===== config.mk =====
export PLATFORM = ihp-sg13g2
export DESIGN_NAME = nco_sweep_ctrl
export DESIGN_NICKNAME = d
export VERILOG_FILES = /design/src/rtl/nco_pkg.sv /design/src/rtl/dwell_timer.sv /design/src/rtl/nco_sweep_ctrl.sv
export SDC_FILE = /design/constraint.sdc
export NUM_CORES = 1
export LEC_CHECK = 0
export ABC_AREA = 1
export BUFFER_PORTS_ARGS = -buffer_cell sg13g2_buf_1
export CORE_MARGIN = 22
export CORE_UTILIZATION = 55
export CTS_CLUSTER_SIZE = 8
export DETAILED_ROUTE_END_ITERATION = 8
export GPL_TIMING_DRIVEN = 0
export PLACE_DENSITY = 0.79
export SLEW_MARGIN = 0
export SYNTH_ARGS = -nofsm -noshare
export SYNTH_HDL_FRONTEND = slang
export SYNTH_HIERARCHICAL = 1
export SYNTH_SLANG_ARGS = --single-unit
export TNS_END_PERCENT = 10

===== constraint.sdc =====
create_clock -name sys_clk -period 9.5 [get_ports sys_clk]
set_input_delay 1.425 -clock sys_clk [delete_from_list [all_inputs] [get_ports sys_clk]]
set_output_delay 1.425 -clock sys_clk [all_outputs]
set_load 0.03 [all_outputs]

===== src/rtl/nco_pkg.sv =====
`default_nettype none
// ============================================================================
// Module   : nco_pkg
// Purpose  : Shared definitions for the NCO frequency-sweep sequencer:
//            default widths, sweep-mode encoding and sequencer state encoding.
// Ports    : none (package)
// Revision : 1.0 - initial release
// ============================================================================
package nco_pkg;

  localparam int DEF_STEP_W  = 32;
  localparam int DEF_DWELL_W = 16;

  // Mode 3 is reserved and is handled exactly like single.
  typedef enum logic [1:0] {
    SWEEP_SINGLE = 2'd0,
    SWEEP_REPEAT = 2'd1,
    SWEEP_TRI    = 2'd2,
    SWEEP_RSVD   = 2'd3
  } sweep_mode_e;

  typedef enum logic [1:0] {
    ST_IDLE   = 2'd0,
    ST_DWELL  = 2'd1,
    ST_FINISH = 2'd2
  } sweep_state_e;

endpackage : nco_pkg
`default_nettype wire


===== src/rtl/dwell_timer.sv =====
`default_nettype none
// ============================================================================
// Module   : dwell_timer
// Purpose  : Down-counter that times how long each phase_step value is held.
//            A dwell value of 0 is treated as 1.
// Ports    : clk       - clock
//            rst       - synchronous active-high reset
//            load      - (re)load counter with dwell_val
//            run       - counting enabled (sequencer in DWELL)
//            dwell_val - hold time in cycles
//            expire    - high in the last cycle of the current hold
// Revision : 1.0 - initial release
// ============================================================================
module dwell_timer
  import nco_pkg::*;
#(
  parameter int DWELL_W = DEF_DWELL_W
) (
  input  logic               clk,
  input  logic               rst,
  input  logic               load,
  input  logic               run,
  input  logic [DWELL_W-1:0] dwell_val,
  output logic               expire
);

  localparam logic [DWELL_W-1:0] C_ONE = {{(DWELL_W-1){1'b0}}, 1'b1};

  logic [DWELL_W-1:0] cnt_q;
  logic [DWELL_W-1:0] cnt_d;
  logic [DWELL_W-1:0] load_val;

  always_comb begin
    load_val = (dwell_val == '0) ? C_ONE : dwell_val;
    // The counter holds the number of cycles still to show, including the
    // current one, so the value is on its last cycle when the count is 1.
    expire   = run && (cnt_q <= C_ONE);
    cnt_d    = cnt_q;
    if (load) begin
      cnt_d = load_val;
    end else if (run && !expire) begin
      cnt_d = cnt_q - C_ONE;
    end
  end

  always_ff @(posedge clk) begin
    if (rst) begin
      cnt_q <= '0;
    end else begin
      cnt_q <= cnt_d;
    end
  end

endmodule : dwell_timer
`default_nettype wire


===== src/rtl/nco_sweep_ctrl.sv =====
`default_nettype none
// ============================================================================
// Module   : nco_sweep_ctrl
// Purpose  : Frequency-sweep sequencer driving the NCO phase_step input.
//            Steps from a start value toward a stop value in fixed increments,
//            holding each value for a programmable dwell. Single, repeat and
//            triangle modes.
// Ports    : sys_clk, sys_rst       - clock, synchronous active-high reset
//            start, abort           - sweep control
//            cfg_start/stop/inc     - sweep endpoints and step magnitude
//            cfg_dwell, cfg_mode    - hold time per value, sweep mode
//            phase_step, step_upd   - NCO step value and its change strobe
//            busy, done, sweep_dir  - status
// Revision : 1.0 - initial release
// ============================================================================
module nco_sweep_ctrl
  import nco_pkg::*;
#(
  parameter int STEP_W  = DEF_STEP_W,
  parameter int DWELL_W = DEF_DWELL_W
) (
  input  logic               sys_clk,
  input  logic               sys_rst,
  input  logic               start,
  input  logic               abort,
  input  logic [STEP_W-1:0]  cfg_start,
  input  logic [STEP_W-1:0]  cfg_stop,
  input  logic [STEP_W-1:0]  cfg_inc,
  input  logic [DWELL_W-1:0] cfg_dwell,
  input  logic [1:0]         cfg_mode,
  output logic [STEP_W-1:0]  phase_step,
  output logic               step_upd,
  output logic               busy,
  output logic               done,
  output logic               sweep_dir
);

  sweep_state_e       state_q,    state_d;
  sweep_mode_e        mode_q,     mode_d;
  logic [STEP_W-1:0]  ps_q,       ps_d;
  logic [STEP_W-1:0]  start_q,    start_d;
  logic [STEP_W-1:0]  stop_q,     stop_d;
  logic [STEP_W-1:0]  inc_q,      inc_d;
  logic [STEP_W-1:0]  target_q,   target_d;
  logic [DWELL_W-1:0] dwell_q,    dwell_d;
  logic               dir_q,      dir_d;
  logic               step_upd_q, step_upd_d;
  logic               busy_q,     busy_d;
  logic               done_q,     done_d;

  logic               accept;
  logic               end_of_leg;
  logic               flip;
  logic               step_up;
  logic [STEP_W-1:0]  swap_target;
  logic [STEP_W-1:0]  step_target;
  logic [STEP_W:0]    sum;
  logic [STEP_W:0]    diff;
  logic [STEP_W-1:0]  step_val;

  logic               timer_load;
  logic               timer_run;
  logic [DWELL_W-1:0] timer_val;
  logic               timer_expire;

  dwell_timer #(
    .DWELL_W (DWELL_W)
  ) u_dwell_timer (
    .clk       (sys_clk),
    .rst       (sys_rst),
    .load      (timer_load),
    .run       (timer_run),
    .dwell_val (timer_val),
    .expire    (timer_expire)
  );

  // Next-value datapath. A leg ends once the target has been shown for a
  // full dwell; a zero increment can never move, so it ends immediately.
  // In triangle mode the leg turnaround steps straight away in the new
  // direction so the endpoint is not shown twice.
  always_comb begin
    accept      = (state_q == ST_IDLE) && start && !abort;
    end_of_leg  = (ps_q == target_q) || (inc_q == '0);
    flip        = end_of_leg && (mode_q == SWEEP_TRI);
    step_up     = dir_q ^ flip;
    swap_target = (target_q == stop_q) ? start_q : stop_q;
    step_target = flip ? swap_target : target_q;
    sum         = {1'b0, ps_q} + {1'b0, inc_q};
    diff        = {1'b0, ps_q} - {1'b0, inc_q};
    if (step_up) begin
      step_val = (sum[STEP_W] || (sum[STEP_W-1:0] >= step_target))
               ? step_target : sum[STEP_W-1:0];
    end else begin
      step_val = (diff[STEP_W] || (diff[STEP_W-1:0] <= step_target))
               ? step_target : diff[STEP_W-1:0];
    end
  end

  always_comb begin
    state_d    = state_q;
    mode_d     = mode_q;
    ps_d       = ps_q;
    start_d    = start_q;
    stop_d     = stop_q;
    inc_d      = inc_q;
    target_d   = target_q;
    dwell_d    = dwell_q;
    dir_d      = dir_q;
    step_upd_d = 1'b0;
    busy_d     = busy_q;
    done_d     = 1'b0;
    timer_load = 1'b0;
    timer_run  = (state_q == ST_DWELL);
    timer_val  = accept ? cfg_dwell : dwell_q;

    case (state_q)
      ST_IDLE: begin
        dir_d = 1'b0;
        if (accept) begin
          start_d    = cfg_start;
          stop_d     = cfg_stop;
          inc_d      = cfg_inc;
          dwell_d    = cfg_dwell;
          mode_d     = sweep_mode_e'(cfg_mode);
          target_d   = cfg_stop;
          dir_d      = (cfg_start <= cfg_stop);
          ps_d       = cfg_start;
          step_upd_d = 1'b1;
          busy_d     = 1'b1;
          timer_load = 1'b1;
          state_d    = ST_DWELL;
        end
      end

      ST_DWELL: begin
        if (abort) begin
          state_d    = ST_IDLE;
          ps_d       = '0;
          step_upd_d = 1'b1;
          busy_d     = 1'b0;
          dir_d      = 1'b0;
        end else if (timer_expire) begin
          if (end_of_leg && (mode_q == SWEEP_REPEAT)) begin
            ps_d       = start_q;
            step_upd_d = 1'b1;
            timer_load = 1'b1;
          end else if (end_of_leg && (mode_q != SWEEP_TRI)) begin
            // single and reserved modes: keep the final value on the NCO
            state_d = ST_FINISH;
            done_d  = 1'b1;
            busy_d  = 1'b0;
          end else begin
            if (flip) begin
              dir_d    = ~dir_q;
              target_d = swap_target;
            end
            ps_d       = step_val;
            step_upd_d = 1'b1;
            timer_load = 1'b1;
          end
        end
      end

      ST_FINISH: begin
        state_d = ST_IDLE;
        dir_d   = 1'b0;
        if (abort) begin
          ps_d       = '0;
          step_upd_d = 1'b1;
        end
      end

      default: begin
        state_d = ST_IDLE;
        busy_d  = 1'b0;
        dir_d   = 1'b0;
      end
    endcase
  end

  always_ff @(posedge sys_clk) begin
    if (sys_rst) begin
      state_q    <= ST_IDLE;
      mode_q     <= SWEEP_SINGLE;
      ps_q       <= '0;
      start_q    <= '0;
      stop_q     <= '0;
      inc_q      <= '0;
      target_q   <= '0;
      dwell_q    <= '0;
      dir_q      <= 1'b0;
      step_upd_q <= 1'b0;
      busy_q     <= 1'b0;
      done_q     <= 1'b0;
    end else begin
      state_q    <= state_d;
      mode_q     <= mode_d;
      ps_q       <= ps_d;
      start_q    <= start_d;
      stop_q     <= stop_d;
      inc_q      <= inc_d;
      target_q   <= target_d;
      dwell_q    <= dwell_d;
      dir_q      <= dir_d;
      step_upd_q <= step_upd_d;
      busy_q     <= busy_d;
      done_q     <= done_d;
    end
  end

  assign phase_step = ps_q;
  assign step_upd   = step_upd_q;
  assign busy       = busy_q;
  assign done       = done_q;
  assign sweep_dir  = dir_q;

endmodule : nco_sweep_ctrl
`default_nettype wire

==> results.py, run 1 <==
metrics = {
    "hold_path": {
        "hp-class": "flop to flop",
    },
    "setup_path": {
        "r2r_cells": 36,
        "cp_max_fo": 8,
        "max_stage_delay_ns": 0.45,
        "end_kind": "flop",
        "r2r_end": "phase_step[30]",
        "r2r_slack_ns": 3.63,
        "arrival_ns": 6.14,
        "crit_required_ns": 9.77,
        "cp_common_cell": "buf_1",
        "startpoint_type": "flop",
        "crit_type": "flop to flop",
        "r2r-start": "inc_q[31]",
        "crit_start": "inc_q[31]",
        "cp_slowest_cell": "nor4_1",
        "critPathCapture": "phase_step[30]",
    },
    "sta": {
        "fin_crit_sh_pct": 61.74,
        "relSlewSlack_pct": 80.49,
        "fmax_mhz": 170.5,
        "finalWorstSetupSlack_ns": 3.635,
        "slew_violations": 0,
        "period_needed_ns": 5.865,
        "rsz0062_at_grt": "no",
        "holdWs_ns": 0.3121,
        "tightest_slew_ns": 0.4892,
        "fanout_violations": 1,
        "skew_ns": 0.01948,
        "finalHoldViolCount": 0,
        "fin_tns_setup_ns": 0,
        "setup_viol": 0,
    },
    "finish": {
        "nets": 3286,
        "area_growth_pct": 15.33,
        "most-common-layout-cells": "nand2_1, buf_1, inv_1, a21oi_1, o21ai_1",
        "drive_above_1_share_pct": 10.90,
        "n_antenna_cell": 0,
        "design_area_um2": 37310,
        "layout_commonest_cell": "nand2_1",
    },
    "power_and_ir_drop": {
        "combPwrFrac_pct": 31.4,
        "peakVddDrop_uv": 2652,
        "pwr-share-seq_pct": 42.0,
        "p_clk_share_pct": 26.6,
        "power_density_nw_per_um2": 79.90,
        "switchingPower_w": 0.0009013,
        "p_int_w": 0.002079,
        "p_sw_share_pct": 30.23,
        "leakage_nw": 1491,
        "design_power_total_w": 0.002981,
    },
    "clocking": {
        "cts_setup_buffers": 0,
        "clkTransAtPathRegs_ns": 0.03,
        "cts_buffers": 49,
        "clockRootBuffer": "buf_8",
        "cts_tree": "built",
        "cts_hold_buf": 0,
        "htreeDepth": 5,
        "clk_latency_ns": 0.40,
        "clock_sinks": 200,
        "post_cts.resized_instances": 0,
        "cts_buffer_depth": 3,
    },
    "floorplan": {
        "ios": 154,
        "die_x_um": 286.5,
        "die_y_um": 286.5,
        "taps": 0,
        "rows": 63,
        "core_area_um2": 57730,
        "initial_core_util_pct": 56.05,
        "dieArea_um2": 82110,
    },
    "route": {
        "drt-metal2-wl_um": 42210,
        "highest_layer": "Metal5",
        "vias": 20350,
        "firstDrtPassIters": 5,
        "routed_via_density": 6.411,
        "wl_um": 98230,
        "wire_per_inst_um": 30.95,
        "drtAntennaViolNets": 0,
        "wl_metal4_um": 10490,
        "wl_metal3_um": 44510,
        "drt_iter0_drc": 2001,
        "drc": 0,
    },
    "synthesis": {
        "ys_ff_latch": 200,
        "yosys.area_share.simple_pct": 30.04,
        "synth_compound_area_share_pct": 19.57,
        "synth.area.mux_share_pct": 0,
        "synthXorXnorAreaFrac_pct": 3.948,
        "synth_top_area_cell": "dfrbpq_1",
        "ys_seq_area_share_pct": 30.28,
        "synth_area_um2": 32350,
        "yosys_warnings": 4,
        "synth_top_cell_area_share_pct": 30.28,
        "synth_cell_types": 34,
        "synth_comb_area_leader": "simple AND/OR/NAND/NOR gates",
        "avgSynthCellArea_um2": 12.22,
        "synthCells": 2647,
        "synthTopCellsByArea": "dfrbpq_1, nand2_1, a21oi_1",
    },
    "grt": {
        "gr-total-overflow": 0,
        "antenna_found_initial": 0,
        "track_usage_pct": 15.63,
        "grt_max_degree": 17,
        "first_global_vias": 19240,
        "grt_pass1_wl_um": 143300,
    },
    "placement": {
        "place_ws_ns": 3.641,
        "dpl_cell_area_um2": 35770,
        "gp_congestion": 0.5554,
        "io_buffers": 152,
        "dp_hpwl_um": 83350,
    },
    "job": {
        "drv_cap": 0,
    },
    "run_status": {
        "status": "finished, violations left",
        "violations": "fanout limit",
    },
}
==> cells by family (layout without fill, tap and decap cells) <==
group	count (synthesis)	count (layout)
AO/OA/AOI/OAI	643	643
AND/OR/NAND/NOR	1158	1158
buffers and inverters	556	885
flip-flops	200	200
XOR/XNOR	88	88
other	2	200
==> routing by layer <==
metal,track usage (%),vias up
Metal5,0.1979,-
Metal4,1.758,65
Metal3,25.59,1370
Metal2,36.24,9270
Metal1,-,9643
==> synth_stat cells <==
master	instances
a21oi_1	266
buf_8	75
inv_4	4
nand2_1	462
o21ai_1	249
nor3_1	11
dlygate4sd2_1	7
tiehi	2
xor2_1	35
nor2_1	175
a22oi_1	49
dfrbpq_1	200
nand2b_2	4
inv_2	22
nand2_2	115
nor2_2	4
a21oi_2	31
and2_1	10
nand3b_1	6
nor2b_1	26
nand2b_1	53
nor3_2	1
xnor2_1	53
buf_2	2
buf_1	76
nor2b_2	5
a221oi_1	37
nand4_1	25
buf_4	26
buf_16	8
nor4_1	22
inv_1	336
a21o_1	11
nand3_1	239
==> cell type report <==
class,instances,area [um2]
Inverter,362,2032
Clock buffer,49,1504
Buffer,194,3181
Clock inverter,8,43.55
Timing Repair Buffer,272,1974
Fill cell,3119,20410
Multi-Input combinational cell,1889,17330
Sequential cell,200,9798
Tie cell,200,1452
==> sequential cells by signal, indices dropped and copies added (netlist names), 2 cells and up <==
signal and count:
u_dwell_timer/cnt_q 16, inc_q 32, phase_step 32, stop_q 32, state_q 2, dwell_q 16, mode_q 2, start_q 32
target_q 32
==> power by group through the flow <==
| stage | logic [W] | registers (W) | clock network [W] |
|---|---|---|---|
| after CTS | 0.000911 | 0.00125 | 0.000790 |
| after detailed placement | 0.000904 | 0.00126 | 0 |
| after global routing | 0.00101 | 0.00126 | 0.000825 |
| after global placement | 0.000852 | 0.00126 | 0 |
| after floorplan | 0.000640 | 0.00126 | 0 |
| final | 0.000936 | 0.00125 | 0.000793 |
==> how the worst min path moves through the flow <==
stage	endpoint	start	cells after the start
3_3_place_gp	start_q[16]	start_q[16]	2
6_report	start_q[13]	start_q[13]	2
2_1_floorplan	start_q[1]	start_q[1]	2
5_1_grt	start_q[2]	start_q[2]	2
3_5_place_dp	start_q[13]	start_q[13]	2
4_1_cts	start_q[0]	start_q[0]	2
==> stage by stage <==
| step | utilization, % | instances |
|---|---|---|
| 4_1_cts | 64.64 | 3174 |
| 6_report | 64.64 | 3174 |
| 2_1_floorplan | - | 2845 |
| 3_3_place_gp | 60.45 | 2997 |
| 3_5_place_dp | 61.96 | 3117 |
| 5_1_grt | 64.64 | 3174 |
==> worst max-delay path, delay by kind of cell (launching register included) <==
kind / cells / cell delay (ns)
AO/OA/AOI/OAI: 2 / 0.32
buffers and inverters: 17 / 2.47
flip-flops: 1 / 0.28
AND/OR/NAND/NOR: 17 / 2.68
No activity file was read; power rests on OpenSTA's default activity.
==> run 2: changes to the inputs <==
- clock period: 9.5 -> 5.8 ns (I/O delays scaled with it)
==> results.py, run 2 (synthesis results as in run 1) <==
metrics = {
    "grt": {
        "antenna_found_initial": 0,
        "grt_max_degree": 17,
        "first_global_vias": 19240,
        "track_usage_pct": 15.64,
        "gr-total-overflow": 0,
        "grt_pass1_wl_um": 143300,
    },
    "power_and_ir_drop": {
        "combPwrFrac_pct": 31.4,
        "p_int_w": 0.003405,
        "peakVddDrop_uv": 4332,
        "p_sw_share_pct": 30.31,
        "p_clk_share_pct": 26.6,
        "switchingPower_w": 0.001481,
        "pwr-share-seq_pct": 42.0,
        "leakage_nw": 1490,
        "power_density_nw_per_um2": 130.9,
    },
    "setup_path": {
        "max_stage_delay_ns": 0.38,
        "cp_common_cell": "buf_1",
        "end_kind": "flop",
        "r2r-start": "inc_q[31]",
        "cp_slowest_cell": "nand4_1",
        "startpoint_type": "flop",
        "crit_type": "flop to flop",
        "cp_max_fo": 8,
        "arrival_ns": 5.77,
        "crit_start": "inc_q[31]",
        "crit_required_ns": 6.07,
    },
    "sta": {
        "rsz0062_at_grt": "no",
        "fanout_violations": 1,
        "fmax_mhz": 182.0,
        "period_needed_ns": 5.493,
        "relSlewSlack_pct": 81.88,
        "finalHoldViolCount": 0,
        "tightest_slew_ns": 0.4544,
        "slew_violations": 0,
        "skew_ns": 0.01893,
        "setup_viol": 0,
        "fin_tns_setup_ns": 0,
        "fin_crit_sh_pct": 94.71,
    },
    "route": {
        "drc": 0,
        "drtAntennaViolNets": 0,
        "routed_via_density": 6.418,
        "wl_um": 98160,
        "drt_iter0_drc": 2080,
        "wire_per_inst_um": 30.91,
        "firstDrtPassIters": 7,
        "vias": 20380,
    },
    "placement": {
        "io_buffers": 152,
        "dpl_cell_area_um2": 35770,
        "dp_hpwl_um": 83350,
        "dp_cells": 3117,
        "gp_congestion": 0.5554,
    },
    "clocking": {
        "cts_buffer_depth": 3,
        "cts_tree": "built",
        "clock_sinks": 200,
        "cts_hold_buf": 0,
        "clkTransAtPathRegs_ns": 0.03,
        "clk_latency_ns": 0.39,
        "cts_buffers": 49,
        "htreeDepth": 5,
        "clockRootBuffer": "buf_8",
    },
    "floorplan": {
        "core_area_um2": 57730,
        "die_y_um": 286.5,
        "initial_core_util_pct": 56.05,
        "ios": 154,
        "rows": 63,
        "die_x_um": 286.5,
        "dieArea_um2": 82110,
        "taps": 0,
    },
    "finish": {
        "stdcell_count": 3176,
        "area_growth_pct": 15.43,
        "n_antenna_cell": 0,
        "layout_commonest_cell": "nand2_1",
        "design_area_um2": 37350,
        "final_util_pct": 64.70,
        "nFillCells": 3116,
        "most-common-layout-cells": "nand2_1, buf_1, inv_1, a21oi_1, o21ai_1",
        "nets": 3288,
        "drive_above_1_share_pct": 10.96,
    },
    "hold_path": {
        "min_from": "start_q[0]",
        "hp-class": "flop to flop",
    },
    "job": {
        "drv_cap": 0,
    },
    "run_status": {
        "status": "finished, violations left",
        "violations": "fanout limit",
    },
}
[run 2: worst paths after layout]
path	end	cells after the start	slack, ns
min	start_q[0]	2	0.31
max reg2reg	phase_step[29]	37	0.31
min reg2reg	start_q[0]	2	0.31
max	phase_step[29]	37	0.31
[run 2: cell type report]
cell class	instances	area [um2]	area share, %
buffer	194	3181	8.517
multi-input combinational	1889	17340	46.43
sequential	200	9798	26.24
tie	200	1452	3.887
clock inverter	8	43.55	0.1166
inverter	362	2032	5.441
clock buffer	49	1504	4.028
timing repair buffer	274	1996	5.344
[run 2: through the flow]
step / power, W / hold slack (ns) / setup WS, ns
after detailed placement: 0.003546 / 0.3009 / -0.05873
after floorplan: 0.003114 / 0.2801 / 2.139
after CTS: 0.004835 / 0.3113 / 0.2003
final: 0.004888 / 0.3111 / 0.3066
after global placement: 0.003458 / 0.2965 / 0.6520
after global routing: 0.005063 / 0.3254 / 0.07246
[run 2: timing repair]
item                                   4_1_cts  5_1_grt
gates resized for setup                      0        1
setup endpoints to repair                    6       24
pin swaps                                    1        2
setup buffers                                1        1
endpoints found under the hold margin        0        0
[run 2: power groups by stage]
| stage | sequential, W | clock (W) | combinational, W |
|---|---|---|---|
| after detailed placement | 0.00207 | 0 | 0.00148 |
| after global placement | 0.00206 | 0 | 0.00140 |
| after global routing | 0.00206 | 0.00135 | 0.00166 |
| after floorplan | 0.00207 | 0 | 0.00105 |
| final | 0.00205 | 0.00130 | 0.00154 |
| after CTS | 0.00205 | 0.00129 | 0.00149 |
[run 2: metal layers]
metal / part of all wire (%) / global-route usage, % / wire length, um / vias to the layer above
Metal1: - / - / - / 9649
Metal2: 43 / 36.24 / 42190 / 9248
Metal3: 45 / 25.60 / 44560 / 1403
Metal4: 11 / 1.764 / 10520 / 84
Metal5: 0.91 / 0.2021 / 889 / -
[run 2: critical path: cells and delay by family, from the launching register on]
family	cells	cell delay (ns)
buffers and inverters	18	2.53
xor gates and xnor gates	1	0.12
AOI/OAI and AO/OA	2	0.29
DFF	1	0.28
and+or+nand+nor	16	2.15
==> run 3: changes to the inputs <==
- CORE_MARGIN: 22 -> default
- SYNTH_HIERARCHICAL: 1 -> default
==> results.py, run 3 <==
metrics = {
    "run_status": {
        "status": "finished, violations left",
        "violations": "fanout limit",
    },
    "finish": {
        "area_growth_pct": 15.49,
        "nets": 3310,
        "drive_above_1_share_pct": 9.350,
        "most-common-layout-cells": "nand2_1, buf_1, inv_1, nor2_1, a21oi_1",
        "stdcell_count": 3198,
        "layout_commonest_cell": "nand2_1",
        "final_util_pct": 64.37,
        "design_area_um2": 36860,
        "n_antenna_cell": 0,
    },
    "sta": {
        "tightest_slew_ns": 0.3817,
        "fmax_mhz": 190.8,
        "rsz0062_at_grt": "no",
        "setup_viol": 0,
        "period_needed_ns": 5.242,
        "slew_violations": 0,
        "finalHoldViolCount": 0,
        "fin_crit_sh_pct": 90.38,
        "finalWorstSetupSlack_ns": 0.5578,
        "fin_tns_setup_ns": 0,
        "relSlewSlack_pct": 84.78,
        "skew_ns": 0.01120,
        "fanout_violations": 1,
    },
    "power_and_ir_drop": {
        "leakage_nw": 1459,
        "p_sw_share_pct": 31.86,
        "power_density_nw_per_um2": 138.3,
        "peakVddDrop_uv": 5233,
        "switchingPower_w": 0.001624,
        "pwr-share-seq_pct": 40.5,
        "combPwrFrac_pct": 34.2,
        "p_clk_share_pct": 25.3,
        "p_int_w": 0.003472,
    },
    "synthesis": {
        "synth_area_um2": 31920,
        "synth_flop_cell": "dfrbpq_1",
        "synth.area.mux_share_pct": 0,
        "synth_cell_types": 37,
        "synth_top_area_cell": "dfrbpq_1",
        "yosysMostFrequentCell": "nand2_1",
        "synthXorXnorAreaFrac_pct": 5.503,
        "avgSynthCellArea_um2": 11.94,
        "ys_ff_latch": 200,
        "yosys.area_share.simple_pct": 30.14,
        "synthTopCellsByArea": "dfrbpq_1, nand2_1, a21oi_1",
        "synthCells": 2673,
        "synth_comb_area_leader": "simple AND/OR/NAND/NOR gates",
        "synth_compound_area_share_pct": 19.59,
        "yosys_warnings": 1,
        "yosys-top-cells-count": "nand2_1, inv_1, nor2_1",
        "ys_seq_area_share_pct": 30.70,
        "synth_top_cell_area_share_pct": 30.70,
    },
    "route": {
        "drt_iter0_drc": 2138,
        "vias": 20210,
        "drtAntennaViolNets": 0,
        "drc": 0,
        "wire_per_inst_um": 30.18,
        "firstDrtPassIters": 5,
        "routed_via_density": 6.319,
        "wl_um": 96510,
    },
    "placement": {
        "place_ws_ns": 0.6887,
        "io_buffers": 151,
        "dp_cells": 3141,
        "dpl_cell_area_um2": 35320,
        "dp_hpwl_um": 82790,
        "gp_congestion": 0.5554,
    },
    "floorplan": {
        "rows": 63,
        "taps": 0,
        "ios": 154,
        "initial_core_util_pct": 55.74,
        "die_x_um": 275.9,
        "core_area_um2": 57270,
        "dieArea_um2": 76120,
        "die_y_um": 275.9,
    },
    "setup_path": {
        "timing.critical_path.buf_inv": 15,
        "arrival_ns": 5.50,
        "cp_slowest_cell": "nand4_1",
        "critPathCapture": "phase_step[31]",
        "critPathTopFamily": "simple AND/OR/NAND/NOR gates",
        "crit_type": "flop to flop",
        "r2r-start": "phase_step[23]",
        "r2r_cells": 39,
        "startpoint_type": "flop",
        "cp_common_cell": "nand2_1",
        "r2r_end": "phase_step[31]",
        "cp_max_fo": 8,
        "max_stage_delay_ns": 0.30,
        "cp.depth": 39,
        "crit_start": "phase_step[23]",
        "end_kind": "flop",
        "r2r_slack_ns": 0.56,
        "crit_required_ns": 6.06,
    },
    "clocking": {
        "clk_latency_ns": 0.39,
        "htreeDepth": 5,
        "cts_buffer_depth": 3,
        "cts_setup_buffers": 0,
        "cts_tree": "built",
        "clockRootBuffer": "buf_8",
        "clock_sinks": 200,
        "cts_hold_buf": 0,
        "post_cts.resized_instances": 0,
        "clkTransAtPathRegs_ns": 0.03,
        "cts_buffers": 49,
    },
    "grt": {
        "grt_pass1_wl_um": 140800,
        "first_global_vias": 19300,
        "gr-total-overflow": 0,
        "track_usage_pct": 16.46,
        "grt_max_degree": 17,
        "antenna_found_initial": 0,
    },
    "job": {
        "drv_cap": 0,
    },
    "hold_path": {
        "hp-class": "flop to flop",
        "min_from": "u_dwell_timer.cnt_q[15]",
    },
}
run 3: changes by cell type after synthesis, sizes merged, moves of 11 or more:
cell | previous run | this run
nor3 | 12 | 24
nand4 | 25 | 13
a22oi | 49 | 32
xnor2 | 53 | 107
nand2b | 57 | 37
inv | 362 | 328
buf | 187 | 210
nand3 | 239 | 181
nor2 | 179 | 294
nand2 | 577 | 559
xor2 | 35 | 14
a221oi | 37 | 48
run 3: power by group through the flow:
stage	Sequential [W]	Combinational [W]	Clock (W)
after floorplan	0.00209	0.00118	0
after global placement	0.00208	0.00158	0
after detailed placement	0.00208	0.00168	0
after CTS	0.00207	0.00169	0.00129
after global routing	0.00207	0.00189	0.00134
final	0.00207	0.00174	0.00129
run 3: worst min-delay path by stage:
stage	to	slack (ns)	cells past startpoint
2_1_floorplan	start_q[2]	0.28	2
3_3_place_gp	mode_q[1]	0.30	2
3_5_place_dp	u_dwell_timer.cnt_q[15]	0.30	2
4_1_cts	u_dwell_timer.cnt_q[15]	0.31	2
5_1_grt	u_dwell_timer.cnt_q[15]	0.33	2
6_report	u_dwell_timer.cnt_q[15]	0.32	2
run 3: layout make-up:
| class | instances | area, um2 |
|---|---|---|
| buffer | 212 | 2656 |
| clock buffer | 49 | 1504 |
| clock inverter | 8 | 43.55 |
| fill | 3154 | 20400 |
| inverter | 328 | 1829 |
| multi-input combinational | 1932 | 17630 |
| sequential | 200 | 9798 |
| tie | 200 | 1452 |
| timing repair buffer | 269 | 1952 |
run 3: cell families after synthesis:
kind of cell / after synthesis
and+or+nand+nor: 1175
AOI/OAI and AO/OA: 636
buffers and inverters: 540
DFF: 200
xor gates and xnor gates: 121
other: 1
run 3: routing by layer:
metal   GRT usage (%)  vias to the layer above  wire length, um
Metal1              -                     9660                -
Metal2          38.81                     9111            41360
Metal3          25.27                     1401            41240
Metal4          3.274                       36            13340
Metal5         0.1764                        -              582
run 3: worst register-to-register path, delay by kind of cell, from the launching register on:
kind / cells / stage delay (ns)
AND/OR/NAND/NOR: 22 / 2.36
buffers and inverters: 15 / 2.34
flip-flops: 1 / 0.27
AO/OA/AOI/OAI: 2 / 0.15
run 3: through the flow:
stage	hold slack [ns]	total power [W]
after floorplan	0.2799	0.003261
after global placement	0.2992	0.003662
after detailed placement	0.2993	0.003762
after CTS	0.3096	0.005045
after global routing	0.3286	0.005302
final	0.3155	0.005098
